--- src/rtl/pipe_stage_reg_if.sv ---
// Bus bundle for pipe_stage_reg: upstream payload/control, hazard controls,
// and the registered outputs of the last stage plus the late lane.
interface pipe_stage_reg_if #(
  parameter int DATA_W = 96,
  parameter int CTRL_W = 8,
  parameter int LATE_W = 32,
  parameter int DEPTH  = 1
);
  localparam int OCC_W = $clog2(DEPTH + 1);

  logic              in_valid;
  logic [DATA_W-1:0] in_data;
  logic [CTRL_W-1:0] in_ctrl;
  logic [LATE_W-1:0] late_in;
  logic              stall;
  logic              flush;
  logic              out_valid;
  logic [DATA_W-1:0] out_data;
  logic [CTRL_W-1:0] out_ctrl;
  logic [LATE_W-1:0] late_out;
  logic [OCC_W-1:0]  occupancy;

  // Upstream stage / hazard unit side.
  modport master (
    output in_valid, in_data, in_ctrl, late_in, stall, flush,
    input  out_valid, out_data, out_ctrl, late_out, occupancy
  );

  // Pipeline register side.
  modport slave (
    input  in_valid, in_data, in_ctrl, late_in, stall, flush,
    output out_valid, out_data, out_ctrl, late_out, occupancy
  );
endinterface

--- src/rtl/pipe_stage_reg.sv ---
// DEPTH-deep CPU pipeline register with stall, flush and occupancy count.
// A separate late lane captures memory read data on the falling edge
// (LATE_NEG=1) or together with the last stage on the rising edge.
// Every output comes straight from a register or from register-only logic.
module pipe_stage_reg #(
  parameter int DATA_W     = 96,
  parameter int CTRL_W     = 8,
  parameter int LATE_W     = 32,
  parameter int DEPTH      = 1,
  parameter int LATE_NEG   = 1,
  parameter int FLUSH_DATA = 0
) (
  input  logic            clk,
  input  logic            nrst,
  pipe_stage_reg_if.slave p
);
  localparam int OCC_W = $clog2(DEPTH + 1);

  logic [DEPTH-1:0]             vld_q,  vld_d;
  logic [DEPTH-1:0][CTRL_W-1:0] ctrl_q, ctrl_d;
  logic [DEPTH-1:0][DATA_W-1:0] data_q, data_d;
  logic [LATE_W-1:0]            late_q, late_d;
  logic [OCC_W-1:0]             occ;

  // Stage chain next state: flush squashes, stall holds, otherwise shift by one.
  always_comb begin
    vld_d  = vld_q;
    ctrl_d = ctrl_q;
    data_d = data_q;
    if (p.flush) begin
      vld_d  = '0;
      ctrl_d = '0;
      if (FLUSH_DATA != 0) begin
        data_d = '0;
      end
    end else if (!p.stall) begin
      vld_d[0]  = p.in_valid;
      ctrl_d[0] = p.in_ctrl;
      data_d[0] = p.in_data;
      for (int k = 1; k < DEPTH; k++) begin
        vld_d[k]  = vld_q[k-1];
        ctrl_d[k] = ctrl_q[k-1];
        data_d[k] = data_q[k-1];
      end
    end
  end

  // Stage chain registers, cleared asynchronously.
  always_ff @(posedge clk or posedge nrst) begin
    if (nrst) begin
      vld_q  <= '0;
      ctrl_q <= '0;
      data_q <= '0;
    end else begin
      vld_q  <= vld_d;
      ctrl_q <= ctrl_d;
      data_q <= data_d;
    end
  end

  // Late lane next state: same squash/hold/load priority as the stages.
  always_comb begin
    late_d = late_q;
    if (p.flush) begin
      late_d = '0;
    end else if (!p.stall) begin
      late_d = p.late_in;
    end
  end

  generate
    if (LATE_NEG != 0) begin : g_late_neg
      // Falling-edge capture gives memory read data an extra half cycle.
      always_ff @(negedge clk or posedge nrst) begin
        if (nrst) late_q <= '0;
        else      late_q <= late_d;
      end
    end else begin : g_late_pos
      // Rising-edge capture, in step with the last stage.
      always_ff @(posedge clk or posedge nrst) begin
        if (nrst) late_q <= '0;
        else      late_q <= late_d;
      end
    end
  endgenerate

  // Popcount of valid bits; bounded by DEPTH so it cannot wrap.
  always_comb begin
    occ = '0;
    for (int k = 0; k < DEPTH; k++) begin
      occ = occ + OCC_W'(vld_q[k]);
    end
  end

  // Bubbles never present control bits, so write enables stay low.
  assign p.out_valid = vld_q[DEPTH-1];
  assign p.out_data  = data_q[DEPTH-1];
  assign p.out_ctrl  = vld_q[DEPTH-1] ? ctrl_q[DEPTH-1] : '0;
  assign p.late_out  = late_q;
  assign p.occupancy = occ;
endmodule

--- src/flat_wrapper.sv ---
// flat-port wrapper written by rule: the top's interface ports become plain ports
module pipe_stage_reg_flat 
#(
  parameter int DATA_W     = 96,
  parameter int CTRL_W     = 8,
  parameter int LATE_W     = 32,
  parameter int DEPTH      = 1,
  parameter int LATE_NEG   = 1,
  parameter int FLUSH_DATA = 0
)
  (clk, nrst, p_in_valid, p_in_data, p_in_ctrl, p_late_in, p_stall, p_flush, p_out_valid, p_out_data, p_out_ctrl, p_late_out, p_occupancy);
  pipe_stage_reg_if #(.DATA_W(DATA_W), .CTRL_W(CTRL_W), .LATE_W(LATE_W), .DEPTH(DEPTH)) p_i ();
  input  logic clk;
  input  logic nrst;
  input wire logic [$bits(p_i.in_valid)-1:0] p_in_valid;
  input wire logic [$bits(p_i.in_data)-1:0] p_in_data;
  input wire logic [$bits(p_i.in_ctrl)-1:0] p_in_ctrl;
  input wire logic [$bits(p_i.late_in)-1:0] p_late_in;
  input wire logic [$bits(p_i.stall)-1:0] p_stall;
  input wire logic [$bits(p_i.flush)-1:0] p_flush;
  output wire logic [$bits(p_i.out_valid)-1:0] p_out_valid;
  output wire logic [$bits(p_i.out_data)-1:0] p_out_data;
  output wire logic [$bits(p_i.out_ctrl)-1:0] p_out_ctrl;
  output wire logic [$bits(p_i.late_out)-1:0] p_late_out;
  output wire logic [$bits(p_i.occupancy)-1:0] p_occupancy;
  assign p_i.in_valid = p_in_valid;
  assign p_i.in_data = p_in_data;
  assign p_i.in_ctrl = p_in_ctrl;
  assign p_i.late_in = p_late_in;
  assign p_i.stall = p_stall;
  assign p_i.flush = p_flush;
  assign p_out_valid = p_i.out_valid;
  assign p_out_data = p_i.out_data;
  assign p_out_ctrl = p_i.out_ctrl;
  assign p_late_out = p_i.late_out;
  assign p_occupancy = p_i.occupancy;
  pipe_stage_reg #(.DATA_W(DATA_W), .CTRL_W(CTRL_W), .LATE_W(LATE_W), .DEPTH(DEPTH), .LATE_NEG(LATE_NEG), .FLUSH_DATA(FLUSH_DATA)) u_core (.clk(clk), .nrst(nrst), .p(p_i));
endmodule
--- config.mk ---
export PLATFORM = ihp-sg13g2
export DESIGN_NAME = pipe_stage_reg_flat
export DESIGN_NICKNAME = d
export VERILOG_FILES = /design/src/rtl/pipe_stage_reg_if.sv /design/src/rtl/pipe_stage_reg.sv /design/src/flat_wrapper.sv
export SDC_FILE = /design/constraint.sdc
export NUM_CORES = 1
export LEC_CHECK = 0
export BUFFER_PORTS_ARGS = -buffer_cell sg13g2_buf_2
export CAP_MARGIN = 20
export CORE_ASPECT_RATIO = 2
export CORE_MARGIN = 20
export CORE_UTILIZATION = 40
export DETAILED_ROUTE_END_ITERATION = 8
export PLACE_DENSITY_LB_ADDON = 0.3
export SLEW_MARGIN = 0
export SYNTH_ARGS = -nofsm -noshare
export SYNTH_HDL_FRONTEND = slang
export SYNTH_SLANG_ARGS = --single-unit
--- constraint.sdc ---
create_clock -name clk -period 3 [get_ports clk]
set_input_delay 0.45 -clock clk [delete_from_list [all_inputs] [get_ports clk]]
set_output_delay 0.45 -clock clk [all_outputs]
set_load 0.005 [all_outputs]
==> reports/results.ini, run 1 <==
[synthesis]
synthCells=393
synth_comb_area_leader=multiplexers
synth_compound_area_share_pct=3.69
synthDominantCellAreaShare_pct=66.6
synth.area.top_cells=dfrbpq_1, mux2_1, a21oi_1
yosysMostFrequentCell=dfrbpq_1
syn_nets=534
synth-simple-area-share_pct=7.47
ys_ff_latch=137
ys_seq_area_share_pct=66.6
synth_commonest_cells=dfrbpq_1, mux2_1, a21oi_1, nand2_1, nand2b_1
synth_xor_area_share_pct=0
synthMuxAreaShare_pct=17.3
synth_area_um2=10100
ys_warn_count=1
ys_types=12
synth_area_per_cell_um2=25.7
synth_ff_type=dfrbpq_1
yosysTopAreaCell=dfrbpq_1

[grt]
grt_max_degree=17
antenna_found_initial=0
grt_pass1_vias=4903
grt_pass1_wl_um=37700
grt.total_usage_pct=8.62
overflow=0

[clock_network]
clk_pin_slew_ns=0.03
cts_tree=built
cts_inserted_buffers=49
clock-sinks=137
cts_root_buf=buf_8
ctsHoldBuffers=0
clockBufferDepth=3
clock_latency_ns=0.36
htree_num_levels=5
cts_setup_buffers=0
post_cts_resized=0

[power]
p_seq_share_pct=49.6
pwr-share-clk_pct=42.0
p_leak_nw=758
p_int_mw=4.61
pwr-share-comb_pct=8.4
power_switching_mw=0.989
swShare_pct=17.7
p_per_area_nw_per_um2=391
ir_drop_uv=7330

[sta]
rsz0062_at_grt=false
hold_viol=0
tightest_slew_ns=0.240
timing.hold.ws_ns=0.270
fin_ws_ns=0.363
final.setup.tns_ns=0
slew_headroom_pct=90.4
drv_fanout=1
drv_slew=0
fin_skew_ns=0
setup_violations=0

[route]
vias_per_cell=5.41
dr_total_vias=4329
drt_wl_total_um=25500
ant_nets=0
drt_iter0_drc=223
first_pass_iters=4
drc=0
drt-wirelength-per-cell_um=31.9

[setup_path]
cp_max_fo=2
critPathTopFamily=flip-flops
slowest_stage=dfrbpq_1
path_buf_inv=1
worstPathArrival_ns=2.19
cp_cell_sequence=buf_2
worstSetupStartpointType=flop
cpPeakStageDelay_ns=0.21
required_ns=2.55
cp-end-kind=primary output
setup.worst_path.class=flop to primary output

[outcome]
violations=fanout limit
status=finished, violations left

[job]
cap_viol_max_count=0

[cells_and_area]
final_util_pct=58.4
num_antenna_cells=0
drive_above_1_share_pct=41.6
fillCellCount=1266
finalNonFillerCells=800
syn2layout_area_growth_pct=42.0
final_nets=933

[floorplan]
boundaryPins=279
die_area_um2=40300
rows=58
die-height_um=265
core_um2=24500
nWellTaps=0
initial_core_util_pct=41.1
die_w_um=152

[placed_design]
dp.cells=710
routabilityCongestion=0.639
dpl.hpwl_um=20800
post-place-ws_ns=0.194
port_buffers=278

[worst_hold_path]
min_path_type=input pin to flop

[logic make-up after synthesis]
| logic type | count (synthesis) |
|---|---|
| mux | 96 |
| simple gates | 91 |
| buf+inv | 28 |
| compound gates | 41 |
| flops | 137 |
[power by group through the flow]
stage               logic [mW]  clock network (mW)  registers [mW]
finish                   0.471                2.35            2.78
global route             0.511                2.49            2.80
CTS                      0.477                2.37            2.78
detailed placement       0.475              0.0469            2.79
global placement         0.463              0.0469            2.79
floorplan                0.201              0.0469            2.79
[metal layers]
metal	wire, um	track usage [%]	vias to the layer above
Metal3	13100	15.3	32
Metal5	0	0	-
Metal2	12200	19.6	2043
Metal4	192	0	0
Metal1	-	-	2254
[sequential cells by signal, indices dropped and copies added (netlist names)]
name,flops
u_core.p.out_data,96
u_core.ctrl_q,8
u_core.p.out_valid,1
u_core.p.late_out,32
[per-stage QoR]
step	instance area (um2)	power (mW)
floorplan	10100	3.03
global placement	12600	3.30
detailed placement	12600	3.32
CTS	14300	5.63
global route	14300	5.80
finish	14300	5.60
[cell usage in the layout, fill, tap and decap left out, drive strengths merged]
master	count
buf	393
dfrbpq	137
a21oi	41
nand2b	41
nand2	41
and2	8
inv	42
mux2	96
nor2	1
[layout make-up]
cell class	instances	area, um2	area share (%)
inverter	1	10.9	0.0760
multi-input combinational	228	2870	20.0
clock inverter	41	223	1.56
sequential	137	6710	46.9
timing repair buffer	343	3000	20.9
clock buffer	50	1510	10.6
[worst paths after layout]
kind                       depth (start not counted)  slack (ns)                  start                     to
setup reg to reg                                   2        2.52  u_core.p.late_out[27]  u_core.p.late_out[27]
hold / removal                                     3        0.27           p_in_ctrl[3]       u_core.ctrl_q[3]
max in group asynchronous                          3        0.88                   nrst  u_core.p.late_out[30]
min in group asynchronous                          3        0.45                   nrst       u_core.ctrl_q[4]
setup / recovery                                   1        0.36  u_core.p.late_out[27]         p_late_out[27]
hold reg to reg                                    2        0.29       u_core.ctrl_q[1]       u_core.ctrl_q[1]
No activity file was read; power rests on OpenSTA's default activity.
==> run 2, diff against run 1 <==
==> constraint.sdc (replaced) <==
create_clock -name clk -period 3 [get_ports clk]
set_input_delay 0 -clock clk [delete_from_list [all_inputs] [get_ports clk]]
set_output_delay 0 -clock clk [all_outputs]
set_load 0.005 [all_outputs]
==> reports/results.ini, run 2 (synthesized netlist as in run 1, its figures left out) <==
[outcome]
status=finished, violations left  ; unchanged
violations=fanout limit  ; unchanged

[worst_hold_path]
worstHoldStart=p_stall  ; was p_in_ctrl[3]
hold_end=u_core.p.out_data[38]  ; was u_core.ctrl_q[3]
min_path_cells=4  ; was 3
min_path_type=input pin to flop  ; unchanged

[placed_design]
routabilityCongestion=0.645  ; was 0.639
post-place-ws_ns=0.652  ; was 0.194 ns
dpl.hpwl_um=20000  ; was 20800 um
port_buffers=278  ; unchanged

[setup_path]
r2r_cells=4  ; was 2
r2r-start=u_core.p.out_valid  ; was u_core.p.late_out[27]
reg2reg_setup_slack_ns=1.98  ; was 2.52 ns
worstPathArrival_ns=2.18  ; was 2.19 ns
r2r-end=u_core.p.out_valid  ; was u_core.p.late_out[27]
setup.worst_path.class=flop to primary output  ; unchanged
slowest_stage=dfrbpq_1  ; unchanged
critPathTopFamily=flip-flops  ; unchanged
cp_cell_sequence=buf_2  ; unchanged
cpPeakStageDelay_ns=0.20  ; was 0.21 ns
path_buf_inv=1  ; unchanged
worstSetupStartpointType=flop  ; unchanged
cp-end-kind=primary output  ; unchanged
required_ns=3.00  ; was 2.55 ns
cp_max_fo=2  ; unchanged

[clock_network]
clock-sinks=137  ; unchanged
clk_pin_slew_ns=0.03  ; about the same
clock_latency_ns=0.36  ; about the same
htree_num_levels=5  ; unchanged
clockBufferDepth=3  ; unchanged
post_cts_resized=0  ; unchanged
cts_root_buf=buf_8  ; unchanged
cts_tree=built  ; unchanged
cts_inserted_buffers=49  ; unchanged

[grt]
grt_max_degree=17  ; unchanged
grt_pass1_vias=5341  ; was 4903
grt_pass1_wl_um=41300  ; was 37700 um
antenna_found_initial=0  ; unchanged
grt.total_usage_pct=9.39  ; was 8.62%
overflow=0  ; unchanged

[sta]
rsz0062_at_grt=false  ; unchanged
fin_skew_ns=0  ; unchanged
hold_viol=0  ; unchanged
timing.hold.ws_ns=0.171  ; was 0.270 ns
drv_fanout=1  ; unchanged
drv_slew=0  ; unchanged
final.setup.tns_ns=0  ; unchanged
fin_ws_ns=0.819  ; was 0.363 ns
slew_headroom_pct=90.3  ; was 90.4%
tightest_slew_ns=0.244  ; was 0.240 ns
setup_violations=0  ; unchanged

[cells_and_area]
final_common_cell=buf_2  ; unchanged
largest_reg_flops=96  ; unchanged
drive_above_1_share_pct=36.5  ; was 41.6%
layout_common_cells=buf_2, dfrbpq_1, dlygate4sd3_1  ; was buf_2, dfrbpq_1, mux2_1
final_util_pct=65.7  ; was 58.4%
final_nets=1036  ; was 933
syn2layout_area_growth_pct=59.6  ; was 42.0%
num_antenna_cells=0  ; unchanged

[job]
cap_viol_max_count=0  ; unchanged

[route]
drt_iter0_drc=194  ; was 223
wl_metal2_um=14600  ; was 12200 um
metal4WireLength_um=197  ; was 192 um
drc=0  ; unchanged
dr_total_vias=4819  ; was 4329
vias_per_cell=5.34  ; was 5.41
first_pass_iters=4  ; unchanged
wl_metal3_um=13100  ; about the same
ant_nets=0  ; unchanged
drt-wirelength-per-cell_um=30.9  ; was 31.9 um
drt_wl_total_um=27900  ; was 25500 um

[floorplan]
core_um2=24500  ; unchanged
die-height_um=265  ; unchanged
boundaryPins=279  ; unchanged
rows=58  ; unchanged
die_w_um=152  ; unchanged
nWellTaps=0  ; unchanged
initial_core_util_pct=41.1  ; unchanged
die_area_um2=40300  ; unchanged

[power]
p_leak_nw=700  ; was 758 nW
ir_drop_uv=7010  ; was 7330 uV
p_per_area_nw_per_um2=355  ; was 391 nW/um2

-- run 2: cell types whose count changed in the layout (fill, tap and decap cells not counted) --
cell           delta
dlygate4sd3_1   +114
buf_1             -8
buf_2             -3
inv_2             +1
inv_4             -1
-- run 2: worst max-delay path by stage --
stage | from | end | slack [ns] | cells past startpoint
after floorplan | nrst | u_core.p.late_out[0] | 0.1 | 1
after global placement | p_stall | u_core.p.late_out[12] | 0.70 | 6
after detailed placement | p_stall | u_core.p.late_out[24] | 0.65 | 6
after CTS | u_core.p.late_out[6] | p_late_out[6] | 0.81 | 1
after global routing | u_core.p.late_out[6] | p_late_out[6] | 0.74 | 1
final | u_core.p.late_out[4] | p_late_out[4] | 0.82 | 1
-- run 2: final cells by class --
class,instances,area [um2]
clock inverters,41,223
inverters,1,7.26
fillers,1070,8420
repair buffers,446,4780
flip-flops and latches,137,6710
multi-input cells,228,2870
clock buffers,50,1510
-- run 2: what timing repair did --
action                    in CTS  in global routing
setup buffers                  0                  0
hold endpoints to repair     105                  0
hold buffers                 114                  0
-- run 2: layer usage --
metal	vias up	share of wire, %	track usage (%)
Metal1	2465	-	-
Metal4	0	0.71	0
Metal5	-	0	0
Metal2	2299	52	23.4
Metal3	55	47	15.1
-- run 2: through the flow --
stage / area [um2] / cells / power (mW)
final: 16100 / 903 / 5.72
after CTS: 16100 / 903 / 5.73
after global routing: 16100 / 903 / 5.91
after floorplan: 10100 / 393 / 3.04
after global placement: 12500 / 699 / 3.30
after detailed placement: 12500 / 699 / 3.31
-- run 2: power by group --
group	internal [mW]	switching, mW
clock	1.63	0.743
sequential	2.71	0.0775
combinational	0.356	0.209
total	4.69	1.03
==> run 3, diff against run 2 <==
==> constraint.sdc (replaced) <==
create_clock -name clk -period 2.2 [get_ports clk]
set_input_delay 0 -clock clk [delete_from_list [all_inputs] [get_ports clk]]
set_output_delay 0 -clock clk [all_outputs]
set_load 0.005 [all_outputs]
==> reports/results.ini, run 3 (synthesized netlist as in run 1, its figures left out) <==
[clock_network]
cts_tree=built  ; unchanged
clock_latency_ns=0.36  ; about the same
ctsHoldBuffers=115  ; was 114
cts_inserted_buffers=49  ; unchanged
post_cts_resized=0  ; unchanged
clk_pin_slew_ns=0.03  ; about the same
clock-sinks=137  ; unchanged
cts_setup_buffers=0  ; unchanged
htree_num_levels=5  ; unchanged
clockBufferDepth=3  ; unchanged
cts_root_buf=buf_8  ; unchanged

[setup_path]
cp_cell_sequence=buf_2  ; unchanged
required_ns=2.20  ; was 3.00 ns
path_buf_inv=1  ; unchanged
slowest_stage=dfrbpq_1  ; unchanged
setup.worst_path.class=flop to primary output  ; unchanged
critPathTopFamily=flip-flops  ; unchanged
cpPeakStageDelay_ns=0.20  ; about the same
cp_max_fo=2  ; unchanged
worstSetupStartpointType=flop  ; unchanged
cp-end-kind=primary output  ; unchanged
worstPathArrival_ns=1.78  ; was 2.18 ns

[sta]
fin_skew_ns=0  ; unchanged
drv_slew=0  ; unchanged
slew_headroom_pct=90.6  ; was 90.3%
timing.hold.ws_ns=0.191  ; was 0.171 ns
hold_viol=0  ; unchanged
setup_violations=0  ; unchanged
final.setup.tns_ns=0  ; unchanged
rsz0062_at_grt=false  ; unchanged
tightest_slew_ns=0.235  ; was 0.244 ns
drv_fanout=1  ; unchanged

[power]
p_leak_nw=699  ; was 700 nW
swShare_pct=17.7  ; was 18.0%
power_switching_mw=1.38  ; was 1.03 mW
pwr-share-comb_pct=10.1  ; was 9.9%
pwr-share-clk_pct=41.1  ; was 41.4%
p_per_area_nw_per_um2=481  ; was 355 nW/um2
ir_drop_uv=8170  ; was 7010 uV
p_seq_share_pct=48.8  ; was 48.7%
p_int_mw=6.40  ; was 4.69 mW

[grt]
busiest_layer=Metal2  ; unchanged
grt_pass1_vias=5358  ; was 5341
grt.total_usage_pct=9.56  ; was 9.39%
antenna_found_initial=0  ; unchanged
grt_pass1_wl_um=42000  ; was 41300 um
overflow=0  ; unchanged
grtUsagemetal2_pct=23.3  ; was 23.4%
grtUsagemetal4_pct=0.0459  ; was 0%
grt_util_metal3_pct=15.8  ; was 15.1%
grt_max_degree=17  ; unchanged

[worst_hold_path]
min_path_type=input pin to flop  ; unchanged

[cells_and_area]
finalNonFillerCells=911  ; was 903
num_antenna_cells=0  ; unchanged
fillCellCount=1045  ; was 1070
final_nets=1043  ; was 1036
ff_latch_area_um2=6710  ; unchanged
drive_above_1_share_pct=36.9  ; was 36.5%
syn2layout_area_growth_pct=60.4  ; was 59.6%
final_common_cell=buf_2  ; unchanged
layout_common_cells=buf_2, dfrbpq_1, dlygate4sd3_1  ; unchanged
multi_input_area_um2=2870  ; unchanged
largest_reg_flops=96  ; unchanged

[placed_design]
dpl.hpwl_um=20300  ; was 20000 um
routabilityCongestion=0.651  ; was 0.645
dp.cells=705  ; was 699
port_buffers=278  ; unchanged

[route]
drt_iter0_drc=180  ; was 194
first_pass_iters=4  ; unchanged
vias_per_cell=5.35  ; was 5.34
drt-wirelength-per-cell_um=31.1  ; was 30.9 um
drc=0  ; unchanged
dr_total_vias=4876  ; was 4819
ant_nets=0  ; unchanged
drt_wl_total_um=28300  ; was 27900 um

[floorplan]
initial_core_util_pct=41.1  ; unchanged
nWellTaps=0  ; unchanged
die-height_um=265  ; unchanged
boundaryPins=279  ; unchanged
die_w_um=152  ; unchanged
rows=58  ; unchanged
die_area_um2=40300  ; unchanged
core_um2=24500  ; unchanged

[outcome]
violations=fanout limit  ; unchanged
status=finished, violations left  ; unchanged

[job]
cap_viol_max_count=0  ; unchanged

[run 3: cell types whose count changed in the layout (fill, tap and decap cells not counted), sizes merged]
cell         previous run  this run
buf                   382       389
dlygate4sd3           114       115
[run 3: power by group through the flow]
stage / sequential [mW] / clock [mW] / combinational [mW]
after floorplan: 3.80 / 0.0639 / 0.273
after detailed placement: 3.81 / 0.0639 / 0.644
after global routing: 3.82 / 3.40 / 0.838
final: 3.80 / 3.20 / 0.782
after CTS: 3.79 / 3.23 / 0.774
after global placement: 3.81 / 0.0639 / 0.633
[run 3: routing by layer]
layer   routed length [um]  vias to the layer above
Metal3               13600                       81
Metal2               14300                     2319
Metal4                 329                        0
Metal5                   0                        -
Metal1                   -                     2476
[run 3: cell type report]
type	instances	area share, %
flip-flops and latches	137	41.5
repair buffers	453	30.0
multi-input cells	228	17.7
clock buffers	51	9.39
clock inverters	41	1.38
inverters	1	0.0673
[run 3: final timing paths]
check | slack (ns) | cells past startpoint | from | to
worst max-delay path | 0.42 | 1 | u_core.p.late_out[25] | p_late_out[25]
worst min-delay path | 0.19 | 3 | p_in_data[36] | u_core.p.out_data[36]
worst max register to register | 1.13 | 4 | u_core.p.out_valid | u_core.p.out_valid
worst min register to register | 0.30 | 2 | u_core.p.late_out[30] | u_core.p.late_out[30]
max in group asynchronous | 0.51 | 5 | nrst | u_core.p.late_out[23]
min in group asynchronous | 0.28 | 3 | nrst | u_core.ctrl_q[3]
[run 3: through the flow]
stage               cell area [um2]  power, mW  util, %  worst slack (ns)
global route                  16200       8.05     66.0             0.369
CTS                           16200       7.80     66.0             0.399
finish                        16200       7.78     66.0             0.425
floorplan                     10100       4.14        -             0.296
detailed placement            12600       4.52     51.2             0.386
global placement              12600       4.50     51.2             0.433
